$ cat src/rtl/mod_updown_counter.sv
// mod_updown_counter: parametrised loadable up/down counter with wrap/saturate limits and terminal-count pulse
//
// Parameters:
//   WIDTH    counter and data width in bits (>=2)
//   MAX_VAL  highest count value, count range is 0..MAX_VAL
//   RST_VAL  value of out after reset
//   PRESCALE (only with PRESCALE_EN) enabled edges per count step
//
// Optional feature macro: PRESCALE_EN adds a prescaler so the counter steps
// only on every PRESCALE-th enabled edge.
//
// Ports:
//   clk       rising-edge clock
//   rst_n     asynchronous active-low reset
//   data      parallel load value, clamped to MAX_VAL
//   load      synchronous load strobe (highest priority)
//   enable    count enable
//   up_dn     direction: 1 = up, 0 = down
//   sat_mode  boundary mode: 1 = saturate, 0 = wrap
//   out       current count, registered
//   tc        terminal-count pulse, registered
//   zero      combinational, high when out == 0
module mod_updown_counter #(
  parameter int WIDTH   = 8,
  parameter int MAX_VAL = 2**WIDTH-1,
  parameter int RST_VAL = 0
`ifdef PRESCALE_EN
  , parameter int PRESCALE = 4
`endif
) (
  input  logic             clk,
  input  logic             rst_n,
  input  logic [WIDTH-1:0] data,
  input  logic             load,
  input  logic             enable,
  input  logic             up_dn,
  input  logic             sat_mode,
  output logic [WIDTH-1:0] out,
  output logic             tc,
  output logic             zero
);
  localparam logic [WIDTH-1:0] MAX = MAX_VAL[WIDTH-1:0];
  localparam logic [WIDTH-1:0] RST = RST_VAL[WIDTH-1:0];
  logic             step;
  logic             at_top;
  logic             at_bot;
  logic             bound;
  logic [WIDTH-1:0] next;
`ifdef PRESCALE_EN
  localparam int PW = $clog2(PRESCALE) + 1;
  localparam logic [PW-1:0] PRE_LAST = PW'(PRESCALE - 1);
  logic [PW-1:0] pre;
  assign step = enable && pre == PRE_LAST;
  always_ff @(posedge clk or negedge rst_n)
    if (!rst_n) pre <= '0;
    else if (load) pre <= '0;
    else if (enable) pre <= step ? '0 : pre + PW'(1);
`else
  assign step = enable;
`endif
  // >= so an out-of-range reset value is treated as the upper boundary
  always_comb begin
    at_top = out >= MAX;
    at_bot = out == '0;
    bound  = up_dn ? at_top : at_bot;
    next   = up_dn ? (at_top ? (sat_mode ? out : '0) : out + WIDTH'(1))
                   : (at_bot ? (sat_mode ? out : MAX) : out - WIDTH'(1));
  end
  always_ff @(posedge clk or negedge rst_n)
    if (!rst_n) begin
      out <= RST;
      tc  <= 1'b0;
    end else if (load) begin
      out <= data > MAX ? MAX : data;
      tc  <= 1'b0;
    end else if (step) begin
      out <= next;
      tc  <= bound;
    end else
      tc <= 1'b0;
  assign zero = out == '0;
endmodule
$ cat config.mk
export PLATFORM = ihp-sg13g2
export DESIGN_NAME = mod_updown_counter
export DESIGN_NICKNAME = d
export VERILOG_FILES = /design/src/rtl/mod_updown_counter.sv
export SDC_FILE = /design/constraint.sdc
export NUM_CORES = 1
export LEC_CHECK = 0
export ABC_AREA = 1
export CORE_AREA = 20 20 83 86
export DETAILED_ROUTE_END_ITERATION = 12
export DIE_AREA = 0 0 103 106
export DONT_BUFFER_PORTS = 1
export GPL_TIMING_DRIVEN = 0
export HOLD_SLACK_MARGIN = 0.08
export PLACE_DENSITY = 0.44
export SYNTH_ARGS = -nofsm -noshare
export SYNTH_HDL_FRONTEND = slang
export SYNTH_SLANG_ARGS = --single-unit
$ cat constraint.sdc
create_clock -name clk -period 1.65 [get_ports clk]
set_input_delay 0.33 -clock clk [delete_from_list [all_inputs] [get_ports clk]]
set_output_delay 0.33 -clock clk [all_outputs]
set_load 0.1 [all_outputs]
---- Word-level counts from Yosys, hierarchy flattened ----
Cells that the tools add are included.
cells by class
  add/subtract/negate cells ............... 2
  $mul .................................... 0
  divide/modulo/power cells ............... 0
  order comparisons ....................... 1
  equality and inequality tests ........... 2
  shifts and indexed selects .............. 0
  multiplexer cells ....................... 10
  bitwise logic cells ..................... 0
  reduce and logical (&&, ||, !) cells .... 3
operator list
  kind                 number
  $mux 8               7
  $add 8x1->8 const B  1
  $ge 8x8->1 const B   1
  $logic_not 8->1      1
  $ne 4x4->1 const B   2
  $sub 8x1->8 const B  1
  $mux 1               3
  $reduce_and 3->1     1
  $reduce_bool 2->1    1
storage, ports and cells
  flip-flop bits (word level) ............. 9
  latch bits .............................. 0
  RAM bits ................................ 0
  bits in read-only memories .............. 0
  input bits .............................. 14
  output and inout bits ................... 10
  memories kept ........................... 0

---- Logic depth before layout (Yosys ltp) ----
Gate-level depths: netlist of the first run.
  word-level depth ........................ 5
  gate-level depth with buffers ........... 10
  gate-level depth less buffers ........... 10

---- Least setup slack after synthesis of the first run ----
No wires, ideal clock.
  kind .................................... register to output
  start point ............................. reg out[2]
  end point ............................... out zero
  arrival time ............................ 1.079 ns
  path slack .............................. 0.241 ns
  stages on the path, launching flop included .. 3
  buffers on the path ..................... 0
  cells stage by stage .................... dfrbpq_1 -> nor3_2 -> and4_1
between the ends
  cells in the longest elaborated chain, start to end .. 1
ends and longest elaborated chain
  item                    line  RTL
  start, declared         38    output logic [WIDTH-1:0] out,
  start signal, assigned  74    out <= data > MAX ? MAX : data;
  start signal, assigned  77    out <= next;
  $logic_not 8->1         81    assign zero = out == '0;
  end, declared           40    output logic zero
No other way between the ends.

---- Worst setup path after layout of the first run ----
  start point ............................. reg out[7]
  end point ............................... out zero
Same word-level chain as after synthesis.

==> reports/summary.txt, run 1 <==
Hold Path Cell Cnt: 2
Final Slew Violations: 0
GRT overflow: 0
Syn Inst Count: 104
Worst Hold Class: in -> reg
CTS Hold Buffers Added: 0
initial antenna violation count: 0
Req. time, crit path: 1.32 ns
Port-buffer cells: 0
Syn Nets: 118
fin crit share: 94.94%
max-fanout violation count: 0
Routed Antenna Nets: 0
CP Class: reg -> out
Die W: 103 um
vias: 657
DP Worst Slack: -0.1813 ns
Layout area overhead: 8.345%
DRT iter0 DRCs: 18
core outline area: 3774 sq um
CP endpoint kind: output port
status: completed
GP Congestion: 0.5090
CTS Buffer Depth: 2
area of the multi-input gates: 763.9 sq um
Initial Util: 33.41%
share of layout cells above drive strength 1: 21.05%
Cell Pwr Density: 540.7 nW/um^2
CTS clk-pin slew, worst paths: 0.06 ns
I/O pin count: 24
Hold Path Origin: enable
area of the mapped netlist: 1261 sq um
WL Metal2: 1456 um
crit path DAT: 1.24 ns
r2r worst-path depth: 11
register area: 453.6 sq um
Die Area: 10920 sq um
first-pass GRT wire length: 4370 um
final hold violations: 0
CTS tree: done
Final min period: 1.567 ns
drt wl/cell: 25.33 um
fmax: 638.3 MHz
die height: 106 um
unrepaired setup endpoints after global routing: no
actual slew at the worst max-slew pin: 0.5089 ns
total track usage: 3.872%
vias in the first global route: 665
Worst Slack Setup Final: 0.08346 ns
Metal4 wire length: 12 um
Setup violations, final: 0
R2R setup slack: 0.17 ns
FF-to-FF End: out[0]
Rel. slew slack: 79.70%
Metal3 wire length: 1419 um
# diodes: 0
H-tree depth: 1
Seq/Total Area, Yosys: 34.96%
CTS Root Cell: buf_2
Worst Setup Start Kind: register
worst-path fanout max: 5
worst vdd ir: 12.43 mV
number of remaining DRC errors: 0
Post-Route WL: 2888 um
r2r startpoint: out[1]
Maximum Capacitance Violations: 0
largest net degree at the start of global routing: 10
Clock Skews: 0.001542 ns
later-pin clock latency in the skew report: 0.16 ns
# fillers: 264
Via-to-Cell Ratio: 5.763
1st-pass router iterations: 4
Distinct cells, synth: 17
hpwl dp: 2279 um
CTS Buf Count: 3
Ys Warns: 1
row count: 16
clk sinks: 9
syn avg cell area: 12.13 sq um
Top Layer Used: Metal4
Final nets: 129
Leak Pwr: 153.0 nW
TAP cells: 0
flops & latches, synth: 9
Min Hold Slack: 0.2510 ns
endpoint of the worst hold path: tc
[registers in the layout (all words and copies together) (netlist names)]
| signal | cells |
|---|---|
| out | 8 |
| tc | 1 |
[kinds of logic (layout without fill, tap and decap cells)]
group | count (synthesis) | in the layout | synth area share [%]
buf+inv | 9 | 19 | 4.460
simple gates | 76 | 76 | 51.22
compound gates | 5 | 5 | 3.597
xor+xnor | 5 | 5 | 5.755
flops | 9 | 9 | 34.96
[where the power goes]
| group | internal (mW) | total (mW) | switching [mW] |
|---|---|---|---|
| registers | 0.346 | 0.511 | 0.165 |
| logic | 0.0614 | 0.136 | 0.0742 |
| clock network | 0.0381 | 0.0924 | 0.0541 |
| total | 0.445 | 0.739 | 0.293 |
[how the worst max path moves through the flow]
stage	startpoint	end
after floorplan	out[2]	zero
after global placement	out[0]	out[6]
after detailed placement	out[0]	out[1]
after CTS	out[3]	out[1]
after global routing	out[7]	zero
final	out[7]	zero
[routing by layer]
layer	GRT usage, %	vias to the layer above
Metal1	-	362
Metal2	9.011	292
Metal3	6.781	3
Metal4	0	0
Metal5	0	-
[area by class of cell]
type	instances	share of cell area, %
Buffer	2	1.062
Clock buffer	3	1.992
Clock inverter	1	0.3984
Inverter	7	3.054
Multi-Input combinational cell	86	55.91
Sequential cell	9	33.20
Timing Repair Buffer	6	4.382
[synthesized netlist by cell type]
| master | n | share of area (%) |
|---|---|---|
| nand2_1 | 37 | 21 |
| nand3_1 | 21 | 15 |
| dfrbpq_1 | 9 | 35 |
| nor2_1 | 6 | 3.5 |
| inv_1 | 5 | 2.2 |
| nand2_2 | 5 | 4.3 |
| xnor2_1 | 5 | 5.8 |
| o21ai_1 | 3 | 2.2 |
| a21oi_1 | 2 | 1.4 |
| buf_1 | 2 | 1.2 |
| inv_2 | 2 | 1.2 |
| nor3_2 | 2 | 2.6 |
| and4_1 | 1 | 1.2 |
| nand2b_1 | 1 | 0.72 |
| nor2_2 | 1 | 0.86 |
| nor2b_1 | 1 | 0.72 |
| nor2b_2 | 1 | 1.0 |
[cells in the final DEF (no fill, tap or decap)]
cell type  synthesis  layout
buf_1              2       5
buf_2              0       4
buf_4              0       2
nor3_2             2       2
dfrbpq_1           9       2
nand2_1           37      37
o21ai_1            3       3
nor2b_2            1       1
nor2b_1            1       1
nor2_2             1       1
and4_1             1       1
nand2_2            5       5
nor2_1             6       6
inv_1              5       6
xnor2_1            5       5
dfrbpq_2           0       7
inv_2              2       2
nand3_1           21      21
nand2b_1           1       1
a21oi_1            2       2
[metrics by stage]
| step | total power, mW | instances | setup TNS (ns) | utilization [%] | instance area (sq um) |
|---|---|---|---|---|---|
| floorplan | 0.6064 | 104 | 0 | - | 1261 |
| global placement | 0.6377 | 104 | -0.003318 | 33.41 | 1261 |
| detailed placement | 0.6437 | 107 | -1.366 | 33.99 | 1283 |
| CTS | 0.7421 | 111 | 0 | 35.19 | 1328 |
| global route | 0.7783 | 114 | 0 | 36.20 | 1366 |
| finish | 0.7387 | 114 | 0 | 36.20 | 1366 |
[critical path, stage by stage, from the launching register on]
cell      delay, ns
dfrbpq_1       0.45
inv_1          0.16
and4_1         0.46
[what timing repair did]
action / 4_1_cts / 5_1_grt
setup endpoints to repair: 9 / 8
pin swaps: 0 / 1
setup buffers: 0 / 3
gates resized for setup: 7 / 1
Note: power is estimated with default switching activity, not from simulation.
==> run 2: changes to the inputs <==
--- a/config.mk
+++ b/config.mk
@@ -13,6 +13,7 @@
 export GPL_TIMING_DRIVEN = 0
 export HOLD_SLACK_MARGIN = 0.08
 export PLACE_DENSITY = 0.44
+export SETUP_SLACK_MARGIN = 0.1
 export SYNTH_ARGS = -nofsm -noshare
 export SYNTH_HDL_FRONTEND = slang
 export SYNTH_SLANG_ARGS = --single-unit
==> run 2 against run 1 <==
Compared with the run above:
- clock skew grew 0.0027 ns
- via count grew 5.5%
- final cell count grew 4.4%
- combinational power grew 3%
- clock power shrank 0.8%
- core utilization grew 1.0 points
- critical path type unchanged
- largest cell class unchanged
- largest power group unchanged
==> reports/summary.txt, run 2 (synthesis gave the netlist of run 1 again) <==
Die Area: 10920 sq um (unchanged)
# diodes: 0 (unchanged)
CTS tree: done (unchanged)
Final nets: 134 (was 129)
final hold violations: 0 (unchanged)
Largest register FFs: 8 (unchanged)
Routed Antenna Nets: 0 (unchanged)
unrepaired setup endpoints after global routing: no (unchanged)
CTS Root Cell: buf_2 (unchanged)
Die W: 103 um (unchanged)
Initial Util: 33.41% (unchanged)
TAP cells: 0 (unchanged)
Layout area overhead: 11.37% (was 8.345%)
vias: 693 (was 657)
number of remaining DRC errors: 0 (unchanged)
Max stage delay cell, worst path: dfrbpq_1 (was and4_1)
placement-stage cell area: 1283 sq um (unchanged)
worst vdd ir: 14.96 mV (was 12.43 mV)
DRT iter0 DRCs: 60 (was 18)
Clock Skews: 0.004274 ns (was 0.001542 ns)
grt Metal3 use: 6.781% (unchanged)
CTS Buf Count: 3 (unchanged)
CTS clk-pin slew, worst paths: 0.06 ns (about the same)
Worst Setup Start Kind: register (unchanged)
Maximum Capacitance Violations: 0 (unchanged)
Req. time, crit path: 1.32 ns (about the same)
GP Congestion: 0.5090 (unchanged)
Largest Register: out (unchanged)
fmax: 671.3 MHz (was 638.3 MHz)
Via-to-Cell Ratio: 5.824 (was 5.763)
later-pin clock latency in the skew report: 0.16 ns (about the same)
commonest non-fill, non-tap cell in the layout: nand2_1 (unchanged)
vias in the first global route: 667 (was 665)
hpwl dp: 2279 um (unchanged)
biggest regs: out (8), tc (1) (unchanged)
first-pass GRT wire length: 4384 um (was 4370 um)
fin area: 1404 sq um (was 1366 sq um)
actual slew at the worst max-slew pin: 0.5015 ns (was 0.5089 ns)
Setup violations, final: 0 (unchanged)
critical path's largest stage delay: 0.45 ns (was 0.46 ns)
Port-buffer cells: 0 (unchanged)
Final min period: 1.490 ns (was 1.567 ns)
initial antenna violation count: 0 (unchanged)
CP endpoint kind: output port (unchanged)
crit path DAT: 1.16 ns (was 1.24 ns)
row count: 16 (unchanged)
die height: 106 um (unchanged)
worst-path fanout max: 5 (unchanged)
Metal2 global-route usage: 9.057% (was 9.011%)
total track usage: 3.882% (was 3.872%)
CTS Buffer Depth: 2 (unchanged)
Cell Pwr Density: 529.0 nW/um^2 (was 540.7 nW/um^2)
share of layout cells above drive strength 1: 21.01% (was 21.05%)
# fillers: 266 (was 264)
Worst Hold Class: in -> reg (unchanged)
Min Hold Slack: 0.2531 ns (was 0.2510 ns)
drt wl/cell: 25.54 um (was 25.33 um)
Post-Route WL: 3039 um (was 2888 um)
GRT overflow: 0 (unchanged)
fin crit share: 90.29% (was 94.94%)
Rel. slew slack: 80.00% (was 79.70%)
status: completed (unchanged)
I/O pin count: 24 (unchanged)
Final Slew Violations: 0 (unchanged)
Power Total: 0.7429 mW (was 0.7387 mW)
Cell Chain, Critical Path: inv_1 > and4_2 (was inv_1 > and4_1)
clk sinks: 9 (unchanged)
Top Usage Layer GRT: Metal2 (unchanged)
CP Class: reg -> out (unchanged)
most frequent cells in the layout: nand2_1 (37), nand3_1 (21), buf_1 (10) (was nand2_1 (37), nand3_1 (21), dfrbpq_2 (7))
largest net degree at the start of global routing: 10 (unchanged)
max-fanout violation count: 0 (unchanged)
core outline area: 3774 sq um (unchanged)
Metal4 Use GR: 0% (unchanged)
Leak Pwr: 150.4 nW (was 153.0 nW)
CTS Hold Buffers Added: 0 (unchanged)
1st-pass router iterations: 4 (unchanged)
H-tree depth: 1 (unchanged)
run 2: per-stage QoR:
step	worst slack [ns]	setup TNS (ns)	util (%)	std cells
detailed placement	-0.1813	-1.366	33.99	107
global route	0.09230	0	37.21	119
floorplan	0.2408	0	-	104
finish	0.1603	0	37.21	119
CTS	0.09901	0	35.87	113
global placement	-0.001731	-0.003318	33.41	104
run 2: cell type report:
class	count	area [sq um]	area share [%]
plain buffers	2	14.52	1.034
clock buffers	3	27.22	1.938
clock inverters	1	5.443	0.3876
inverters	7	41.73	2.972
multi-input cells	86	765.7	54.52
flip-flops and latches	9	453.6	32.30
repair buffers	11	96.16	6.848
run 2: repair_timing:
action                                 CTS  global route
pin swaps                                1             2
cloned                                   0             0
endpoints found under the hold margin    0             0
gates resized for setup                  8             2
setup buffers                            2             6
setup endpoints to repair                9             8
run 2: per-layer routing:
metal / wire length [um] / vias to the layer above
Metal1: - / 374
Metal2: 1542 / 305
Metal3: 1439 / 14
Metal4: 57 / 0
Metal5: 0 / -
run 2: final timing paths:
check | start | endpoint | slack [ns] | cells past startpoint
max | out[7] | zero | 0.16 | 2
min | enable | tc | 0.25 | 2
max reg2reg | out[0] | out[7] | 0.21 | 10
min reg2reg | out[6] | out[6] | 0.50 | 2
max in group asynchronous | rst_n | tc | 1.37 | 0
min in group asynchronous | rst_n | out[2] | 0.26 | 0
run 2: critical path: cells and delay by family, from the launching register on:
family / cells / cell delay, ns
AND/OR/NAND/NOR: 1 / 0.38
buffers and inverters: 1 / 0.18
flip-flops: 1 / 0.45
run 2: report_power, final:
group          switching, mW  internal (mW)
registers              0.165          0.346
logic                 0.0772         0.0633
clock network         0.0535         0.0381
total                  0.296          0.447
==> run 3: changes to the inputs <==
==> constraint.sdc (replaced) <==
create_clock -name clk -period 1.4 [get_ports clk]
set_input_delay 0.28 -clock clk [delete_from_list [all_inputs] [get_ports clk]]
set_output_delay 0.28 -clock clk [all_outputs]
set_load 0.1 [all_outputs]
==> run 3 against run 2 <==
Compared with the run above:
- the flow now finishes with violations (negative setup slack)
- clock power rose by 13%
- combinational power rose by 56%
- global-route usage is 0.53 points higher
- via count is 6.9% higher
- register-to-register slack got worse by 0.23 ns
==> reports/summary.txt, run 3 (synthesis gave the netlist of run 1 again) <==
R2R setup slack: -0.02 ns (was 0.21 ns)
initial antenna violation count: 0 (unchanged)
hpwl dp: 2301 um (was 2279 um)
Sequential Power Share: 65.2% (was 68.7%)
Rel. slew slack: 83.49% (was 80.00%)
Psw: 0.3693 mW (was 0.2956 mW)
CTS Buffer Depth: 2 (unchanged)
Maximum Capacitance Violations: 0 (unchanged)
failing checks: negative setup slack
Metal4 wire length: 84 um (was 57 um)
worst vdd ir: 3.386 mV (was 14.96 mV)
Worst Setup Start Kind: register (unchanged)
Req. time, crit path: 1.45 ns (was 1.32 ns)
max-fanout violation count: 0 (unchanged)
biggest regs: out (8), tc (1) (unchanged)
Die W: 103 um (unchanged)
Pint: 0.5618 mW (was 0.4471 mW)
vias in the first global route: 699 (was 667)
Largest Register: out (unchanged)
unrepaired setup endpoints after global routing: yes (was no)
CTS Hold Buffers Added: 0 (unchanged)
largest net degree at the start of global routing: 10 (unchanged)
row count: 16 (unchanged)
commonest non-fill, non-tap cell in the layout: nand2_1 (unchanged)
Setup violations, final: 1 (was 0)
GRT overflow: 0 (unchanged)
H-tree depth: 1 (unchanged)
core outline area: 3774 sq um (unchanged)
clock power share: 11.2% (was 12.3%)
Initial Util: 33.41% (unchanged)
sw frac: 39.66% (was 39.79%)
drt wl/cell: 25.05 um (was 25.54 um)
TAP cells: 0 (unchanged)
worst-path fanout max: 5 (unchanged)
Layout area overhead: 26.04% (was 11.37%)
Final Slew Violations: 0 (unchanged)
CTS Root Cell: buf_2 (unchanged)
Clock Skews: 0.003917 ns (was 0.004274 ns)
total track usage: 4.412% (was 3.882%)
die height: 106 um (unchanged)
Cell Pwr Density: 585.9 nW/um^2 (was 529.0 nW/um^2)
fmax: 704.2 MHz
I/O pin count: 24 (unchanged)
Largest register FFs: 8 (unchanged)
Final nets: 146 (was 134)
logic gate share of total power: 23.6% (was 18.9%)
non-filler cells, final: 131 (was 119)
Metal3 wire length: 1472 um (was 1439 um)
Die Area: 10920 sq um (unchanged)
GP Congestion: 0.4962 (was 0.5090)
Routed Antenna Nets: 0 (unchanged)
number of remaining DRC errors: 0 (unchanged)
fin crit share: 101.4%
# diodes: 0 (unchanged)
CTS Buf Count: 3 (unchanged)
CTS tree: done (unchanged)
Worst Slack Setup Final: -0.02006 ns (was 0.1603 ns)
Via-to-Cell Ratio: 5.656 (was 5.824)
CTS clk-pin slew, worst paths: 0.06 ns (about the same)
DRT iter0 DRCs: 47 (was 60)
Port-buffer cells: 0 (unchanged)
Leak Pwr: 144.9 nW (was 150.4 nW)
DP Worst Slack: -0.2221 ns (was -0.1813 ns)
Final min period: 1.420 ns
Post-Route WL: 3282 um (was 3039 um)
Placed Instances: 107 (unchanged)
CP Class: reg -> reg (was reg -> out)
first-pass GRT wire length: 4968 um (was 4384 um)
crit path DAT: 1.47 ns (was 1.16 ns)
share of layout cells above drive strength 1: 31.30% (was 21.01%)
WL Metal2: 1725 um (was 1542 um)
CP endpoint kind: register (was output port)
final hold violations: 0 (unchanged)
vias: 741 (was 693)
later-pin clock latency in the skew report: 0.16 ns (about the same)
clk sinks: 9 (unchanged)
1st-pass router iterations: 4 (unchanged)
status: complete, but fails checks (was completed)
actual slew at the worst max-slew pin: 0.4139 ns (was 0.5015 ns)
Worst Hold Class: in -> async (was in -> reg)
most frequent cells in the layout: nand2_1 (26), nand3_1 (21), buf_1 (19) (was nand2_1 (37), nand3_1 (21), buf_1 (10))
-- run 3: cell count changes in the layout (fill, tap and decap cells not counted), sizes merged --
cell and delta:
buf +12
-- run 3: metrics by stage --
step	hold slack (ns)	power [mW]	area, sq um	setup TNS [ns]	util, %
final	0.2105	0.9313	1589	-0.02006	42.12
after global routing	0.1917	0.9816	1589	-0.6082	42.12
after CTS	0.2017	0.9114	1504	0	39.86
after detailed placement	0.3770	0.7684	1295	-1.712	34.33
after global placement	0.3777	0.7608	1274	-0.2457	33.75
after floorplan	0.3720	0.7230	1274	0	-
-- run 3: layer usage --
layer   global-route usage (%)  part of all wire, %
Metal2                   11.17                   53
Metal3                   7.077                   45
Metal4                       0                  2.6
Metal5                       0                    0
-- run 3: worst paths after layout --
check / start / end / cells past startpoint
min in group clk: enable / tc / 2
setup / recovery: out[1] / out[1] / 13
hold reg to reg: out[4] / out[4] / 2
max in group asynchronous: rst_n / out[6] / 0
setup reg to reg: out[1] / out[1] / 13
hold / removal: rst_n / out[0] / 0
-- run 3: critical path: stages, from the launching register on --
cell and delay, ns:
dfrbpq_2 0.37, nand2_2 0.11, buf_1 0.09, buf_1 0.07
buf_1 0.07, buf_1 0.07, buf_2 0.08, buf_1 0.06
buf_1 0.06, nor2b_1 0.07, xnor2_1 0.09, a21oi_1 0.07
nand2_1 0.06, nand2_1 0.04
-- run 3: power groups by stage --
stage,logic [mW],registers (mW),clock network (mW)
after floorplan,0.129,0.594,0
after global placement,0.150,0.611,0
after detailed placement,0.156,0.612,0
after CTS,0.192,0.609,0.110
after global routing,0.245,0.614,0.122
final,0.219,0.607,0.104
-- run 3: final cells by class --
cell class	count	area, sq um
inverters	7	41.73
plain buffers	2	14.52
repair buffers	23	235.9
flip-flops and latches	9	455.4
fillers	243	2185
clock inverters	1	5.443
clock buffers	3	27.22
multi-input cells	86	809.2
-- run 3: what timing repair did --
item	4_1_cts	5_1_grt
setup endpoints to repair	9	9
setup buffers	16	4
gates resized for setup	7	13
pin swaps	8	6
